## config.mk

```make
export PLATFORM = ihp-sg13g2
export DESIGN_NAME = display_scan_controller_flat
export DESIGN_NICKNAME = d
export VERILOG_FILES = /design/src/rtl/display_scan_if.sv /design/src/rtl/display_scan_controller.sv /design/src/flat_wrapper.sv
export SDC_FILE = /design/constraint.sdc
export NUM_CORES = 1
export LEC_CHECK = 0
export BUFFER_PORTS_ARGS = -buffer_cell sg13g2_buf_2
export CAP_MARGIN = 30
export CORE_MARGIN = 20
export CORE_UTILIZATION = 50
export DETAILED_ROUTE_END_ITERATION = 10
export GPL_TIMING_DRIVEN = 0
export PLACE_DENSITY = 0.78
export SLEW_MARGIN = 15
export SYNTH_ARGS = -nofsm -noshare
export SYNTH_HDL_FRONTEND = slang
export SYNTH_SLANG_ARGS = --single-unit
```

## constraint.sdc

```tcl
create_clock -name clk -period 2 [get_ports clk]
set_clock_uncertainty 0.2 [all_clocks]
set_input_delay 0.3 -clock clk [delete_from_list [all_inputs] [get_ports clk]]
set_output_delay 0.3 -clock clk [all_outputs]
set_load 0.005 [all_outputs]
```

## src/rtl/display_scan_if.sv

```systemverilog
// Digit-write / commit handshake bundle for display_scan_controller.
//
// Signals:
//   wr_valid    - digit write request                   (master -> slave)
//   wr_ready    - write accepted when wr_valid&&wr_ready (slave -> master)
//   wr_addr     - digit index, 0 = rightmost (an[0])     (master -> slave)
//   wr_data     - BCD/code value, 4'hF = blank code      (master -> slave)
//   wr_commit   - copy shadow to live at next frame      (master -> slave)
//   commit_done - one-cycle pulse when the copy happens  (slave -> master)
interface display_scan_if;
  logic       wr_valid;
  logic       wr_ready;
  logic [2:0] wr_addr;
  logic [3:0] wr_data;
  logic       wr_commit;
  logic       commit_done;

  modport master (
    output wr_valid, wr_addr, wr_data, wr_commit,
    input  wr_ready, commit_done
  );

  modport slave (
    input  wr_valid, wr_addr, wr_data, wr_commit,
    output wr_ready, commit_done
  );
endinterface

```

## src/rtl/display_scan_controller.sv

```systemverilog
// Time-multiplexed scan controller for an 8-digit seven-segment display.
// Holds a shadow digit bank (written through the handshake bus) and a live
// bank (what is displayed). The shadow bank is copied to the live bank only at
// a frame boundary so a frame never shows a mix of old and new digits.
// Each digit slot is DIVISOR cycles: BLANK_CYCLES with all anodes off, then
// the rest with the selected anode on.
//
// Ports:
//   clk         - system clock
//   rst         - synchronous reset, active-high
//   bus         - display_scan_if.slave (wr_valid/wr_ready/wr_addr/wr_data,
//                 wr_commit, commit_done)
//   digit_en    - per-digit enable, 0 keeps that anode off in its slot
//   brightness  - 4-bit duty setting (only with BRIGHTNESS_PWM_EN)
//   frame_start - one-cycle pulse on the first cycle of digit 0's slot
//   bcd_out     - code of the currently lit digit, 4'hF while blanked
//   an          - active-low anodes, at most one bit low
//
// Optional feature: define BRIGHTNESS_PWM_EN to add the brightness input and
// 16-step PWM dimming of the lit anode during the ON phase.
module display_scan_controller #(
  parameter int DIVISOR      = 50000,
  parameter int BLANK_CYCLES = 500,
  parameter int NUM_DIGITS   = 8
) (
  input  logic          clk,
  input  logic          rst,
  display_scan_if.slave bus,
  input  logic [7:0]    digit_en,
`ifdef BRIGHTNESS_PWM_EN
  input  logic [3:0]    brightness,
`endif
  output logic          frame_start,
  output logic [3:0]    bcd_out,
  output logic [7:0]    an
);

  localparam int              CNT_W      = $clog2(DIVISOR);
  localparam logic [CNT_W-1:0] LAST_CNT  = CNT_W'(DIVISOR - 1);
  localparam logic [CNT_W-1:0] BLANK_LAST = CNT_W'(BLANK_CYCLES - 1);
  localparam logic [2:0]      LAST_IDX   = 3'(NUM_DIGITS - 1);
  localparam logic [3:0]      NUM_D      = 4'(NUM_DIGITS);

  typedef enum logic {ST_BLANK = 1'b0, ST_ON = 1'b1} state_t;

  state_t           state, state_nxt;
  logic [2:0]       idx, idx_nxt;
  logic [CNT_W-1:0] cnt, cnt_nxt;
  // Cleared by reset; the first running edge starts a fresh frame.
  logic             run;
  logic             boundary;

  logic             commit_pending;
  logic             commit_done_q;
  logic [3:0]       shadow [8];
  logic [3:0]       live   [8];

  logic [7:0]       an_nxt;
  logic [3:0]       bcd_nxt;
  logic             frame_start_nxt;
  logic             commit_done_nxt;
  logic             lit_ok;

  assign bus.wr_ready    = ~commit_pending;
  assign bus.commit_done = commit_done_q;

  // Next-state logic: cnt runs over the whole slot, the phase is derived
  // from where it sits relative to BLANK_CYCLES.
  always_comb begin
    state_nxt = state;
    idx_nxt   = idx;
    cnt_nxt   = (cnt == LAST_CNT) ? '0 : cnt + CNT_W'(1);
    boundary  = 1'b0;
    if (!run) begin
      state_nxt = ST_BLANK;
      idx_nxt   = '0;
      cnt_nxt   = '0;
      boundary  = 1'b1;
    end else begin
      case (state)
        ST_BLANK: begin
          if (cnt == BLANK_LAST) state_nxt = ST_ON;
        end
        ST_ON: begin
          if (cnt == LAST_CNT) begin
            state_nxt = ST_BLANK;
            idx_nxt   = (idx == LAST_IDX) ? 3'd0 : idx + 3'd1;
            boundary  = (idx == LAST_IDX);
          end
        end
        default: state_nxt = ST_BLANK;
      endcase
    end
  end

`ifdef BRIGHTNESS_PWM_EN
  logic [3:0] pwm_cnt, pwm_nxt;
  logic [3:0] bright, bright_nxt;

  // Brightness is captured on ON entry so a mid-slot change cannot glitch.
  always_comb begin
    pwm_nxt    = pwm_cnt;
    bright_nxt = bright;
    if (state_nxt == ST_ON) begin
      if (state != ST_ON) begin
        pwm_nxt    = '0;
        bright_nxt = brightness;
      end else begin
        pwm_nxt = pwm_cnt + 4'd1;
      end
    end
  end

  assign lit_ok = (pwm_nxt < bright_nxt);

  always_ff @(posedge clk) begin
    if (rst) begin
      pwm_cnt <= '0;
      bright  <= '0;
    end else begin
      pwm_cnt <= pwm_nxt;
      bright  <= bright_nxt;
    end
  end
`else
  assign lit_ok = 1'b1;
`endif

  // Output logic: outputs are registered from the next state so they move on
  // the same edge as the state itself.
  always_comb begin
    an_nxt  = 8'hFF;
    bcd_nxt = 4'hF;
    if (state_nxt == ST_ON) begin
      bcd_nxt = live[idx_nxt];
      if (digit_en[idx_nxt] && lit_ok) an_nxt[idx_nxt] = 1'b0;
    end
    frame_start_nxt = boundary;
    commit_done_nxt = boundary && commit_pending;
  end

  // State register
  always_ff @(posedge clk) begin
    if (rst) begin
      state         <= ST_BLANK;
      idx           <= '0;
      cnt           <= '0;
      run           <= 1'b0;
      an            <= 8'hFF;
      bcd_out       <= 4'hF;
      frame_start   <= 1'b0;
      commit_done_q <= 1'b0;
    end else begin
      state         <= state_nxt;
      idx           <= idx_nxt;
      cnt           <= cnt_nxt;
      run           <= 1'b1;
      an            <= an_nxt;
      bcd_out       <= bcd_nxt;
      frame_start   <= frame_start_nxt;
      commit_done_q <= commit_done_nxt;
    end
  end

  // Digit banks and commit tracking. A write can only land while nothing is
  // pending, so the shadow copied at the boundary is always stable.
  always_ff @(posedge clk) begin
    if (rst) begin
      commit_pending <= 1'b0;
      for (int i = 0; i < 8; i++) begin
        shadow[i] <= 4'hF;
        live[i]   <= 4'hF;
      end
    end else begin
      if (boundary && commit_pending) begin
        live           <= shadow;
        commit_pending <= 1'b0;
      end else if (bus.wr_commit && !commit_pending) begin
        commit_pending <= 1'b1;
      end
      if (bus.wr_valid && !commit_pending && ({1'b0, bus.wr_addr} < NUM_D))
        shadow[bus.wr_addr] <= bus.wr_data;
    end
  end

endmodule

```

## src/flat_wrapper.sv

```systemverilog
// flat-port wrapper written by rule: the top's interface ports become plain ports
module display_scan_controller_flat 
#(
  parameter int DIVISOR      = 50000,
  parameter int BLANK_CYCLES = 500,
  parameter int NUM_DIGITS   = 8
)
  (clk, rst, digit_en, frame_start, bcd_out, an, bus_wr_valid, bus_wr_addr, bus_wr_data, bus_wr_commit, bus_wr_ready, bus_commit_done);
  display_scan_if bus_i ();
  input  logic clk;
  input  logic rst;
  input  logic [7:0] digit_en;
  output logic frame_start;
  output logic [3:0] bcd_out;
  output logic [7:0] an;
  input wire logic [$bits(bus_i.wr_valid)-1:0] bus_wr_valid;
  input wire logic [$bits(bus_i.wr_addr)-1:0] bus_wr_addr;
  input wire logic [$bits(bus_i.wr_data)-1:0] bus_wr_data;
  input wire logic [$bits(bus_i.wr_commit)-1:0] bus_wr_commit;
  output wire logic [$bits(bus_i.wr_ready)-1:0] bus_wr_ready;
  output wire logic [$bits(bus_i.commit_done)-1:0] bus_commit_done;
  assign bus_i.wr_valid = bus_wr_valid;
  assign bus_i.wr_addr = bus_wr_addr;
  assign bus_i.wr_data = bus_wr_data;
  assign bus_i.wr_commit = bus_wr_commit;
  assign bus_wr_ready = bus_i.wr_ready;
  assign bus_commit_done = bus_i.commit_done;
  display_scan_controller #(.DIVISOR(DIVISOR), .BLANK_CYCLES(BLANK_CYCLES), .NUM_DIGITS(NUM_DIGITS)) u_core (.clk(clk), .rst(rst), .bus(bus_i), .digit_en(digit_en), .frame_start(frame_start), .bcd_out(bcd_out), .an(an));
endmodule
```

* Word level (Yosys, flattened, before mapping)
Index checks and enable logic that the tools add are counted.
Storage, ports and cells: logic and storage cells 75, memories kept 0, bits in latches 0, bits in read-only memories 0, input bits 19, output and inout bits 15, RAM bits 0, flip-flop bits (word level) 100
Operators by class: reductions and logical operators 10, multiplexer cells 22, eq/ne operators 3, $add $sub $neg 2, order comparisons 5, shift-type cells 0, bitwise operators 8, div/mod/pow operators 0, multiply operators 0
Operator list (number):
- bitwise mux 32 bit | 1
- adder 16 x 1 -> 16 bit (second input constant) | 1
- == test 16 bit (second input constant) | 1
- == test 16 x 9 -> 1 bit (second input constant) | 1
- binary-select mux 4 bit (select 3 bit) | 1
- demux 4 bit (select 3 bit) | 1
- 2-to-1 mux 3 bit | 4
- 2-to-1 mux 4 bit | 3
- 2-to-1 mux 1 bit | 9
- >= comparator 4 bit (second input constant) | 2
- inverter 3 -> 4 bit | 2
- inverter 8 bit | 1
- OR reduction 3 bit | 2
- logical AND 1 bit | 5
- inverter 1 bit | 5
- less-than comparator 3 x 4 -> 1 bit (second input constant) | 1
- less-than comparator 4 x 1 -> 1 bit (second input constant) | 1
- OR reduction 2 bit | 2
- adder 3 x 1 -> 3 bit (second input constant) | 1
- binary-select mux 1 bit (select 3 bit) | 1
- demux 1 bit (select 3 bit) | 1
- == test 3 bit (second input constant) | 1
- >= comparator 3 x 1 -> 1 bit (second input constant) | 1
- case mux 1 bit (2 select lines) | 1
- logical NOT 1 bit | 1

* Logic depth before layout (Yosys ltp)
Gate-level depths: netlist of run 1.
word-level depth 10, gate-level depth with buffers 12, mapped depth without buffers 9

* Worst setup path after synthesis of run 1
No wires, ideal clock.
kind register to register, start point reg u_core.cnt[0], end point reg u_core.live[12] (netlist name), cell stages (with the launch flop) 12, buffers on the path 4, clock period less this slack 1808 ps, required time 1674 ps, arrival time 1482 ps, path slack 192 ps, cell sequence dfrbpq_1 buf_8 and4_1 buf_8 nand4_1 or4_1 o21ai_1 and2_1 and2_2 buf_16 buf_16 a22oi_1
Between the ends: cells in the longest elaborated chain, start to end 5
RTL lines:
- start, declared | RTL line display_scan_controller.sv:48 | logic [CNT_W-1:0] cnt, cnt_nxt;
- start signal, assigned | RTL line display_scan_controller.sv:156 | cnt <= cnt_nxt;
- == test 16 bit | RTL line display_scan_controller.sv:85 | if (cnt == LAST_CNT) begin
- 2-to-1 mux 1 bit | RTL line display_scan_controller.sv:85
- 2-to-1 mux 1 bit | RTL line display_scan_controller.sv:80 | case (state)
- 2-to-1 mux 1 bit | RTL line display_scan_controller.sv:74 | if (!run) begin
- logical AND 1 bit | RTL line display_scan_controller.sv:175 | if (boundary && commit_pending) begin
- end signal, assigned | RTL line display_scan_controller.sv:176 | live <= shadow;
- end, declared | RTL line display_scan_controller.sv:56 | logic [3:0] live [8];
No other way between the ends. A chain may end at the register's enable or synchronous reset.

* Worst setup path in the final report of run 1
start point reg u_core.cnt[12], end point reg u_core.an[1]
Between the ends: cells in the longest elaborated chain, start to end 9, elaborated cells on any way between the ends 20
RTL lines:
- == test 16 bit | RTL line display_scan_controller.sv:85
- 2-to-1 mux 3 bit | RTL line display_scan_controller.sv:85
- 2-to-1 mux 3 bit | RTL line display_scan_controller.sv:80
- 2-to-1 mux 3 bit | RTL line display_scan_controller.sv:74
- less-than comparator 3 x 4 -> 1 bit (not written as such) / >= comparator 3 x 1 -> 1 bit (equally long branches) | RTL line display_scan_controller.sv:136 | if (digit_en[idx_nxt] && lit_ok) an_nxt[idx_nxt] = 1'b0;
- logical AND 1 bit (not written as such) | RTL line display_scan_controller.sv:136
- 2-to-1 mux 1 bit (not written as such) | RTL line display_scan_controller.sv:136
- demux 1 bit (select 3 bit) | RTL line display_scan_controller.sv:136
- inverter 8 bit (no line)
- end signal, assigned | RTL line display_scan_controller.sv:158 | an <= an_nxt;
- end, declared | RTL line display_scan_controller.sv:35 | output logic [7:0] an
Parallel ways exist; a longest one is shown, timed or not. The select of a mux whose other input is x is not followed.

==> results of run 1 <==
## sequential cells by signal (all words and copies together), names as in the netlist
signal,flops
u_core.live,32
u_core.shadow,32
u_core.cnt,16
u_core.an,8
u_core.bcd_out,4
u_core.idx,3
u_core.bus.commit_done,1
u_core.commit_pending,1
u_core.frame_start,1
u_core.run,1
u_core.state,1
## routing by layer
layer | part of all wire [%] | vias to the layer above | track usage [%]
Metal3 | 44 | 124 | 11.72
Metal1 | - | 2115 | -
Metal4 | 4.3 | 3 | 0
Metal5 | 0.069 | - | 0
Metal2 | 51 | 1796 | 18.19
## cell type report
cell class | count | share of cell area (%)
buffer | 36 | 4.559
clock buffer | 17 | 3.621
clock inverter | 12 | 0.6034
inverter | 77 | 3.889
multi-input combinational | 312 | 28.36
sequential | 100 | 45.36
tie | 100 | 6.705
timing repair buffer | 71 | 6.906
## logic make-up after synthesis
group	synth area share, %
buffers and inverters	10.47
XOR/XNOR	2.619
AO/OA/AOI/OAI	9.027
flip-flops	55.23
other	0.08183
AND/OR/NAND/NOR	20.50
multiplexers	2.066
## Yosys cell counts, drive strengths merged, types with 7 or more instances
cell type,n
xor2,8
nand2b,18
a21oi,7
and2,11
a22oi,36
buf,38
inv,77
nor2,50
nand4,11
xnor2,8
mux2,8
nand3,42
nor4,7
nand2,45
o21ai,27
dfrbpq,100
nor3,12
## worst min-delay path: stages, from the launching register on
cell and delay, ns:
dfrbpq_1 0.17, inv_1 0.04, a22oi_1 0.05
## path summary, 6_finish.rpt
kind,slack (ns),end,from,cells past startpoint
setup / recovery,0.01,u_core.an[1],u_core.cnt[12],10
hold / removal,0.09,u_core.live[22],u_core.shadow[22],2
setup reg to reg,0.01,u_core.an[1],u_core.cnt[12],10
hold reg to reg,0.09,u_core.live[22],u_core.shadow[22],2
## cell usage in the layout (no fill, tap or decap), types with 10 or more instances in the layout
| cell | Yosys | routed |
|---|---|---|
| nor3_1 | 11 | 10 |
| tiehi | 1 | 100 |
| a22oi_1 | 36 | 36 |
| dfrbpq_1 | 100 | 94 |
| and2_1 | 10 | 10 |
| buf_2 | 5 | 35 |
| o21ai_1 | 27 | 27 |
| nand2b_1 | 18 | 18 |
| nor2_1 | 50 | 50 |
| buf_1 | 24 | 54 |
| nand2_1 | 45 | 45 |
| nand3_1 | 42 | 42 |
| buf_8 | 4 | 25 |
| inv_1 | 77 | 88 |
| nand4_1 | 11 | 11 |
## power groups by stage
stage | Sequential, µW | Combinational, µW | Clock [µW]
3_3_place_gp | 2550 | 133 | 0
2_1_floorplan | 2550 | 101 | 0
5_1_grt | 2530 | 190 | 1210
6_report | 2530 | 171 | 1110
3_5_place_dp | 2550 | 141 | 0
4_1_cts | 2530 | 151 | 1140
## stage by stage
step / power (µW) / area, µm² / util [%]
floorplan: 2651 / 9589 / -
finish: 3810 / 10820 / 63.35
detailed placement: 2695 / 9948 / 58.22
global route: 3930 / 10820 / 63.35
global placement: 2686 / 9825 / 57.50
CTS: 3817 / 10560 / 61.81
## repair_timing
action | CTS | global route
setup buffers | 10 | 16
hold buffers | 2 | 0
pin swaps | 7 | 14
setup endpoints to repair | 34 | 40
resized for setup | 18 | 21
hold endpoints to repair | 3 | 0
==> out/summary.md, run 1 <==
The clock network latency to the later pin of the worst-skew pair was 0.34 ns; the sequential standard cell area was 4910 µm². The run gives 0 as the number of hold-slack violations in the final timing report. The area inside the core boundary was 17090 µm²; the top fanout value on the critical path was 4. Entering global routing, the biggest net connects 17 pins.

The final reports fail on max-fanout violations. In the routed layout, each cell is associated on average with a via count of 5.570. Across the run, the number of max-cap violations was 0. For the via count of the first global-routing pass, the log shows 4092. The kind of cell with the highest combined delay along the critical path is simple AND/OR/NAND/NOR gates. The vertical die dimension is 173.2 µm, and the final wirelength is 16000 µm.

In this run, the clock network consumes 29.1% of the power. The tools report the final HPWL from detailed placement as 12010 µm. Data arrives at the worst endpoint at 1.98 ns. Pin slew with the least headroom to its limit: 0.5789 ns. The number of buffers and inverters on the critical path is 3. In this run the mean area of a mapped cell was 16.80 µm². The logs give 34 for the number of placement rows and 17 for the total CTS buffers.

Summing every instance area after synthesis gives 8871 µm². Counting the fill cells in the layout gives 834. For the worst setup path, the data required time is 2.00 ns.

Dividing total power by cell area gives a power density of 352.0 nW/µm². Routability-driven placement finished with a final weighted congestion of 0.5378. The max-fanout violation count came out at 1.

Counting every instance in the synthesized netlist gives 528. The clock tree synthesis step divided the H-tree into 4 levels. Across the VDD grid, the largest voltage drop is 3.489 mV.

The detail route stage leaves a number of antenna-violating nets equal to 0. The internal power of the cells totals 3212 µW. TritonCTS built the clock tree. The number of storage elements in the synthesis netlist is 100, and the worst setup slack before clock tree synthesis is -0.2437 ns. Summed over all instances, the cell type with the most area after synthesis is dfrbpq_1. The worst path needs 1.986 ns of the cycle, external delays included. For this run, the post-layout net count is 734.

Traced cell by cell, the critical path runs through or4_1 > or4_1 > or4_1 > o21ai_1 > buf_2 > buf_1 > o21ai_1 > nand4_1 > buf_2 > nand3_1. For the clock sink count, the log shows 100. The tools report the combinational group share of total power as 4.5%.

In this run the clock root is driven by a buf_4. The initial core utilization came out at 51.91%. The logs give 0 for the total count of max-transition violations in the final report and 30000 µm² for the area of the die. Most frequently used flop master after synthesis: dfrbpq_1. The class of the tightest hold or removal check is flip-flop to flip-flop. The first detailed-routing pass took 4 iterations. Counting distinct cell types in the post-synthesis netlist gives 34. The worst setup path is launched from a flip-flop. The number of antenna repair diodes is 0, and the final setup slack of the worst path is 0.01378 ns.

The normalized max-slew margin came out at 76.91%. Dividing the detail-routed wire length by the instance count gives 22.07 µm. The library cell contributing the largest single delay on the critical path was or4_1. The flow ran to the end, but the final reports show violations.

For the fmax, the log shows 0.5035 GHz. The count of yosys warnings during synthesis came out at 1. Setup repair after global routing could not meet its margin everywhere. The delay contributed by the slowest stage of the critical path works out to 0.25 ns. The run gives 0 as the number of DRC violations after detailed routing.

Summed over all nets, wire length on Metal4 after detailed routing comes to 691 µm. Count of port buffers added during placement: 26. Global routing used 7.291% of the available tracks across all layers.

After routing, the total negative slack on setup checks comes to 0 ns. Fraction of layout cells with a size suffix above 1: 11.72%. The endpoint class of the critical path is a flip-flop. The finished layout holds 725 standard cells, fillers aside. The count of endpoints failing setup in the final report is 0. Worst hold margin: 0.09055 ns. The category of the critical setup timing path was flip-flop to flip-flop. For this design the top-level I/O count stands at 34. Clock-pin slew was measured on the worst setup and hold paths at 0.04 ns. For this run the aggregate overflow at the end of global routing stands at 0.

The share of synthesized area in the top cell type comes to 55.23%. The clock passes through at most 2 buffers. In the final layout, the multi-input gates occupy 3070 µm².

The first global-routing pass estimated 25570 µm of wire. Net switching is 15.67% of the power. Ranked by total cell area, the synthesized netlist is headed by dfrbpq_1 (55%), inv_1 (4.7%), a22oi_1 (4.4%), nand3_1 (4.3%), nor2_1 (4.1%). The routed layout has 4038 vias. Detailed routing placed a total of 7104 µm of wire on Metal3. The tools report the number of antenna violations at the first check in global routing as 0. During tapcell insertion the tool placed 0 well taps. By instance count, the cell type seen most on the critical path is or4_1. For this run, the register share of the synthesized area comes to 55.23%.

The share of the clock period used by the worst path after layout came out at 99.31%. Counting tap cells, the placed design contains a total of 670 instances. The die is 173.2 µm wide.

Summed over all cells, the static leakage comes to 0.4616 µW. The sequential fraction of design power came out at 66.4%. From synthesis to final layout, the design area changed by 22.03%. In this run the power spent charging and discharging nets is 597.2 µW. For the wire length the detailed router placed on Metal2, the log shows 8190 µm.

The detailed router finished its first iteration with 206 violations.
Note: power is estimated with default switching activity, not from simulation.
==> run 2: changes to the inputs <==
Settings changed: CELL_PAD_IN_SITES_DETAIL_PLACEMENT set to 1, CELL_PAD_IN_SITES_GLOBAL_PLACEMENT set to 2, CORE_UTILIZATION 50 to 41, PLACE_DENSITY 0.78 to 0.9.
==> run 2 against run 1 <==
The flow still finishes with violations (max-fanout violations). First-iteration DRC count rose by 8.7%. Die area rose by 17%. Clock power rose by 65%. Register-to-register slack barely moved. Final cell count rose by 1.2%. Core utilization fell by 10 points. Total power rose by 19%. Setup slack improved by 0.0050 ns. Via count rose by 0.37%. Design area rose by 3.9%. Largest power group unchanged.
==> out/summary.md, run 2 (synthesized netlist as in run 1, its figures left out) <==
The flow ran to the end, but the final reports show violations. The checks that failed: max-fanout violations. For the number of H-tree levels, the log shows 4 (unchanged). The run gives 0 (unchanged) as the total count of max-transition violations in the final report. The path class of the tightest hold or removal check is input pin to flip-flop. The length in cells of the worst reg-to-reg path came out at 11 (+1).

The normalized max-slew margin was 74.16% (-2.8 points). Number of antenna violations at the first check in global routing: 0 (unchanged). The run gives 5.478 mV (+57%) as the largest voltage drop on the vdd net. The critical path starts at u_core.cnt[2].

The most common cell after layout, fill and taps aside is tiehi. The global placement routability congestion is 0.4873 (-9.4%). The area inside the core boundary is 21100 µm² (+23%). The count of filler cells inserted in the layout was 1417 (+70%); the count of port buffers added during placement was 26 (unchanged). Via count: 4053 (+0.37%).

The startpoint identified for the worst hold timing path is rst. The sort of element at the start of the critical path was a flip-flop. The logs give 1 (unchanged) for the max-fanout violation count and 0 (unchanged) for the well tap count. The tools report the detailed router's first-iteration violation count as 224 (+8.7%). The fraction of layout cells with a size suffix above 1 came out at 11.31% (-0.42 points).

The logs give 28350 µm (+11%) for the global-route wire length before repair and 4910 µm² (unchanged) for the sequential standard cell area. For the total area of multi-input combinational cells, the log shows 3063 µm² (-0.24%). The vertical die dimension came out at 187.1 µm (+8.0%).

The worst register-to-register path begins at u_core.cnt[2]. The logs give 564 µm (-18%) for the length of routed Metal4 wiring and 0.5047 GHz (+0.25%) for the fmax. Setup repair after global routing could not meet its margin everywhere. From synthesis to final layout, the design area changed by 26.75%. The wire length the detailed router placed on Metal2 came out at 10130 µm (+24%). In the layout the commonest cells are tiehi (100), dfrbpq_1 (94), inv_1 (88). The logs give 34 (unchanged) for the number of I/O pins and 0 (unchanged) for the remaining global-route overflow.

For the clock sink count, the log shows 100 (unchanged). The clock transition at the register clock pins on the worst setup and hold paths after CTS was 0.03 ns (about the same); the number of DRC violations after detailed routing was 0 (unchanged). The via count of the first global-routing pass is 4228 (+3.3%). The initial core utilization is 42.05% (-9.9 points), and the area after detailed placement is 9948 µm² (unchanged). The area of all placed cells without fillers came out at 11240 µm² (+3.9%).

The detailed-route vias per instance was 5.522 (-0.86%). For the remaining antenna violation count, the log shows 0 (unchanged). The category of the critical setup timing path is flip-flop to flip-flop. The largest registers in the layout are u_core.live x32, u_core.shadow x32, u_core.cnt x16. The number of antenna repair diodes came out at 0 (unchanged). The top fanout value on the critical path was 8 (+4); the maximum buffer depth of the clock tree was 2 (unchanged). The root buffer cell chosen for the clock tree is buf_8. The Metal3 wire length is 7951 µm (+12%). For the arrival time of data at the critical path endpoint, the log shows 1.93 ns (-0.05 ns). The total power per unit cell area came out at 403.8 nW/µm² (+15%).

The share of the clock period used by the worst path after layout works out to 99.06% (-0.25 points). The shortest period the worst path allows was 1.981 ns (-0.005013 ns). The clock network latency to the later pin of the worst-skew pair was 0.29 ns (-0.05 ns). The depth of the worst hold-timing path is 2 (unchanged), and the average wire per standard cell is 25.41 µm (+15%). The run gives 7.253% (-0.039 points) as the global-route usage over all layers.

The tools report the share of the core filled with cells in the final layout as 53.29% (-10 points). The area of the die was 35000 µm² (+17%); the number of hold-slack violations in the final timing report was 0 (unchanged). TritonCTS built the clock tree.

The final wirelength came out at 18650 µm (+17%). For the count of endpoints failing setup in the final report, the log shows 0 (unchanged). The logs give 38 (+12%) for the number of placement rows and 17 (unchanged) for the maximum number of pins on one net before global-route repair. Die width: 187.1 µm (+8.0%).

The static power due to leakage was 0.6129 µW (+33%). The total of max-cap violations was 0 (unchanged); the total CTS buffers was 17 (unchanged). The final HPWL from detailed placement came out at 13480 µm (+12%). The number of nets at the end of the flow is 743 (+1.2%), and the total iterations of the first detailed-routing run is 4 (unchanged). The required time of the critical path was 1.95 ns (-0.05 ns). The pin slew with the least headroom to its limit is 0.6480 ns (+0.06906 ns). Endpoint class of the critical path: a flip-flop.
## run 2: cell type report
class | instances | area share (%)
multi-input cells | 312 | 27.24
clock buffers | 17 | 6.665
flip-flops and latches | 100 | 43.67
repair buffers | 80 | 7.342
tie cells | 100 | 6.455
plain buffers | 36 | 4.309
clock inverters | 12 | 0.5809
inverters | 77 | 3.744
## run 2: power breakdown
part           switching [µW]  internal [µW]  total (µW)
Sequential               7.96           2520        2530
Clock                     615           1210        1830
Combinational             109           68.8         177
Total                     732           3810        4540
## run 2: critical path: stages, from the launching register on
cell and delay [ns]:
dfrbpq_2 0.19, and4_1 0.17, buf_8 0.09, nand4_1 0.11, buf_2 0.12, or4_1 0.20
o21ai_1 0.20, buf_2 0.15, a21oi_2 0.10, buf_2 0.12, buf_8 0.09, a22oi_1 0.11
## run 2: worst paths after layout
check,endpoint,slack (ns)
hold / removal,u_core.idx[0],0.05
setup / recovery,u_core.live[23],0.02
setup reg to reg,u_core.live[23],0.02
hold reg to reg,u_core.live[2],0.08
## run 2: through the flow
stage	worst slack, ns	setup TNS (ns)	total power (µW)	hold WS (ns)	std cells
floorplan	0.1924	0	2651	0.06307	627
global placement	-0.03217	-0.08392	2691	0.07500	653
detailed placement	-0.2928	-7.519	2701	0.07529	670
CTS	0.003246	0	4553	0.04258	711
global route	-0.07346	-1.163	4668	0.03956	734
finish	0.01879	0	4541	0.05260	734
## run 2: what timing repair did
| action | in CTS | in global routing |
|---|---|---|
| gates resized for setup | 18 | 22 |
| hold endpoints to repair | 1 | 0 |
| setup buffers | 12 | 24 |
| setup endpoints to repair | 37 | 46 |
| hold buffers | 1 | 0 |
| pin swaps | 9 | 38 |
## run 2: metal layers
metal / part of all wire (%) / vias to the layer above / track usage (%)
Metal5: 0 / - / 0
Metal2: 54 / 1836 / 18.56
Metal1: - / 2131 / -
Metal3: 43 / 86 / 11.26
Metal4: 3.0 / 0 / 0
==> run 3: changes to the inputs <==
Settings changed: CORE_UTILIZATION 41 to 42, CTS_BUF_LIST set to sg13g2_buf_4, PLACE_DENSITY 0.9 to 0.92.
==> run 3 against run 2 <==
The run still ends with max-fanout violations unresolved. Via count down 0.35%. Sequential power about the same. Count of clock-buffer cells in the layout did not move. First-iteration DRC count fell by 6.3%. Flip-flop and latch count did not move. Register-to-register slack improved by 0.04 ns. Design area fell by 4.3%. Worst hold slack better by 0.038 ns. Non-clock buffer count decreased by 2. Combinational power is 7% lower. Total power decreased by 24%. Critical endpoint is now u_core.an[5]. Highest routed layer unchanged.
==> out/summary.md, run 3 (synthesized netlist as in run 1, its figures left out) <==
The largest individual stage delay along the critical path comes from the cell or4_1. Setup repair after global routing could not meet its margin everywhere. The area growth from synthesis to layout is 21.25%. The logs give 4227 (-0.024%) for the via count of the first global-routing pass and 0.5164 GHz (+2.3%) for the fmax. The most numerous cell type found on the critical path is or4_1. The run gives 0.5684 µW (-7.3%) as the static power due to leakage.

The number of placement rows was 37 (-2.6%). The required time of the critical path was 1.95 ns (about the same). The global placement routability congestion came out at 0.4842 (-0.64%). The die width came out at 185.3 µm (-0.94%). The number of H-tree levels was 4 (unchanged). The most common cell after layout, fill and taps aside is tiehi. The arrival time of data at the critical path endpoint was 1.89 ns (-0.04 ns); the maximum buffer depth of the clock tree was 2 (unchanged). The via count came out at 4039 (-0.35%). The max-fanout violation count was 1 (unchanged).

The tools report the normalized max-slew margin as 76.70% (+2.5 points). For the number of antenna violations at the first check in global routing, the log shows 0 (unchanged). Number of nets at the end of the flow: 741 (-0.27%). The path class of the tightest hold or removal check is flip-flop to flip-flop.

Maximum number of pins on one net before global-route repair: 17 (unchanged). In the final layout, the registers with the most flip-flops are u_core.live x32, u_core.shadow x32, u_core.cnt x16. The instance count after placement with tap cells included is 670 (unchanged). The net switching power is 550.7 µW (-25%), and the number of antenna repair diodes is 0 (unchanged). The number of hold-slack violations in the final timing report came out at 0 (unchanged).

The largest voltage drop on the vdd net was 4.382 mV (-20%); the area of the die was 34350 µm² (-1.9%). The final HPWL from detailed placement is 13330 µm (-1.1%), and the number of DRC violations after detailed routing is 0 (unchanged). The total of max-cap violations came out at 0 (unchanged). The category of the critical setup timing path was flip-flop to flip-flop.

For the total CTS buffers, the log shows 17 (unchanged). The pin slew with the least headroom to its limit was 0.5843 ns (-0.06368 ns); the worst hold margin was 0.09074 ns (+0.03813 ns). The fraction of layout cells with a size suffix above 1 is 12.30% (+0.99 points), and the vertical die dimension is 185.3 µm (-0.94%). The length in cells of the worst reg-to-reg path was 10 (-1); the internal portion of total power was 2904 µW (-24%). The shortest period the worst path allows was 1.936 ns (-0.04481 ns). The count of port buffers added during placement is 26 (unchanged), and the area of all placed cells without fillers is 10760 µm² (-4.3%).

For the total iterations of the first detailed-routing run, the log shows 4 (unchanged). For the detailed router's first-iteration violation count, the log shows 210 (-6.3%). Endpoint class of the critical path: a flip-flop. The tools report the sort of element at the start of the critical path as a flip-flop.

The clock transition at the register clock pins on the worst setup and hold paths after CTS works out to 0.05 ns (+0.02 ns). The tools report the initial core utilization as 43.75% (+1.7 points). TritonCTS built the clock tree.

The clock sink count is 100 (unchanged). The library cells used most frequently in the layout, excluding fill and tap cells, are tiehi (100), dfrbpq_1 (94), inv_1 (88). The final wirelength is 17670 µm (-5.2%). The final reports fail on max-fanout violations.

The area inside the core boundary came out at 20270 µm² (-3.9%). The final standard cell count with taps included and fillers excluded came out at 732 (-0.27%). The flow ran to the end, but the final reports show violations.

Detailed-route vias per instance: 5.518 (about the same). The total count of max-transition violations in the final report was 0 (unchanged); the share of the clock period used by the worst path after layout was 96.82% (-2.2 points). The global-route wire length before repair was 27330 µm (-3.6%). The logs give 9948 µm² (unchanged) for the area after detailed placement and 0 (unchanged) for the well tap count.

The tools report the count of endpoints failing setup in the final report as 0 (unchanged). The top fanout value on the critical path was 4 (-4); the fraction of power consumed by the clock network was 22.3% (-18 points). The total power per unit cell area came out at 321.3 nW/µm² (-20%). The global-route usage over all layers is 7.052% (-0.20 points). The remaining global-route overflow was 0 (unchanged); the remaining antenna violation count was 0 (unchanged). In this run the clock root is driven by a buf_4. The critical path goes through or4_1 > or4_1 > or4_1 > o21ai_1 > buf_2 > buf_1 > o21ai_1 > nand4_1 > buf_2 > nand4_1.

Depth of the worst hold-timing path: 2 (unchanged). The delay contributed by the slowest stage of the critical path is 0.24 ns (+0.04 ns), and the number of I/O pins is 34 (unchanged). The combinational group share of total power is 4.7% (+0.8 points), and the count of filler cells inserted in the layout is 1428 (+0.78%).

Average wire per standard cell: 24.14 µm (-5.0%). The run gives 73.0% (+17 points) as the sequential fraction of design power. The switching power share of the total was 15.94% (-0.18 points). The clock network latency to the later pin of the worst-skew pair was 0.30 ns (about the same).
[run 3: critical path: cells and delay by family (launching register included)]
| kind | cells | cell delay (ns) |
|---|---|---|
| compound gates | 2 | 0.23 |
| buf+inv | 3 | 0.31 |
| flops | 1 | 0.19 |
| simple gates | 5 | 0.87 |
[run 3: layout make-up]
cell class	instances	area (µm²)	share of cell area [%]
clock buffers	17	246.8	2.294
flip-flops and latches	100	4910	45.65
multi-input cells	312	3074	28.58
inverters	77	420.9	3.914
plain buffers	36	502.6	4.673
clock inverters	12	65.32	0.6073
tie cells	100	725.8	6.748
repair buffers	78	811.0	7.540
[run 3: final timing paths]
check,endpoint,slack (ns),from
max reg2reg,u_core.an[5],0.06,u_core.cnt[12]
min,u_core.live[21],0.09,u_core.shadow[21]
max,u_core.an[5],0.06,u_core.cnt[12]
min reg2reg,u_core.live[21],0.09,u_core.shadow[21]
[run 3: metrics by stage]
step / TNS (ns) / setup slack [ns] / total power [µW] / util, %
finish: 0 / 0.06360 / 3456 / 53.05
CTS: 0 / 0.01376 / 3471 / 51.55
global route: -0.2149 / -0.07923 / 3579 / 53.05
detailed placement: -6.779 / -0.2611 / 2699 / 49.07
floorplan: 0 / 0.1924 / 2651 / -
global placement: -0.2474 / -0.03430 / 2690 / 48.46
[run 3: timing repair]
| item | 4_1_cts | 5_1_grt |
|---|---|---|
| setup buffers | 13 | 22 |
| pin swaps | 8 | 17 |
| setup endpoints to repair | 37 | 39 |
| gates resized for setup | 21 | 24 |
| hold buffers | 1 | 1 |
| endpoints found under the hold margin | 1 | 2 |
[run 3: power groups by stage]
stage          clock, µW  combinational, µW  sequential, µW
5_1_grt              876                185            2520
2_1_floorplan          0                101            2550
4_1_cts              800                152            2520
3_5_place_dp           0                145            2550
6_report             770                164            2520
3_3_place_gp           0                137            2550
[run 3: layer usage]
metal   part of all wire, %  track usage (%)  vias to the layer above  routed length, µm
Metal1                    -                -                     2127                  -
Metal2                   54            17.77                     1837               9484
Metal3                   44            11.03                       75               7699
Metal4                  2.8           0.2113                        0                489
Metal5                    0                0                        -                  0
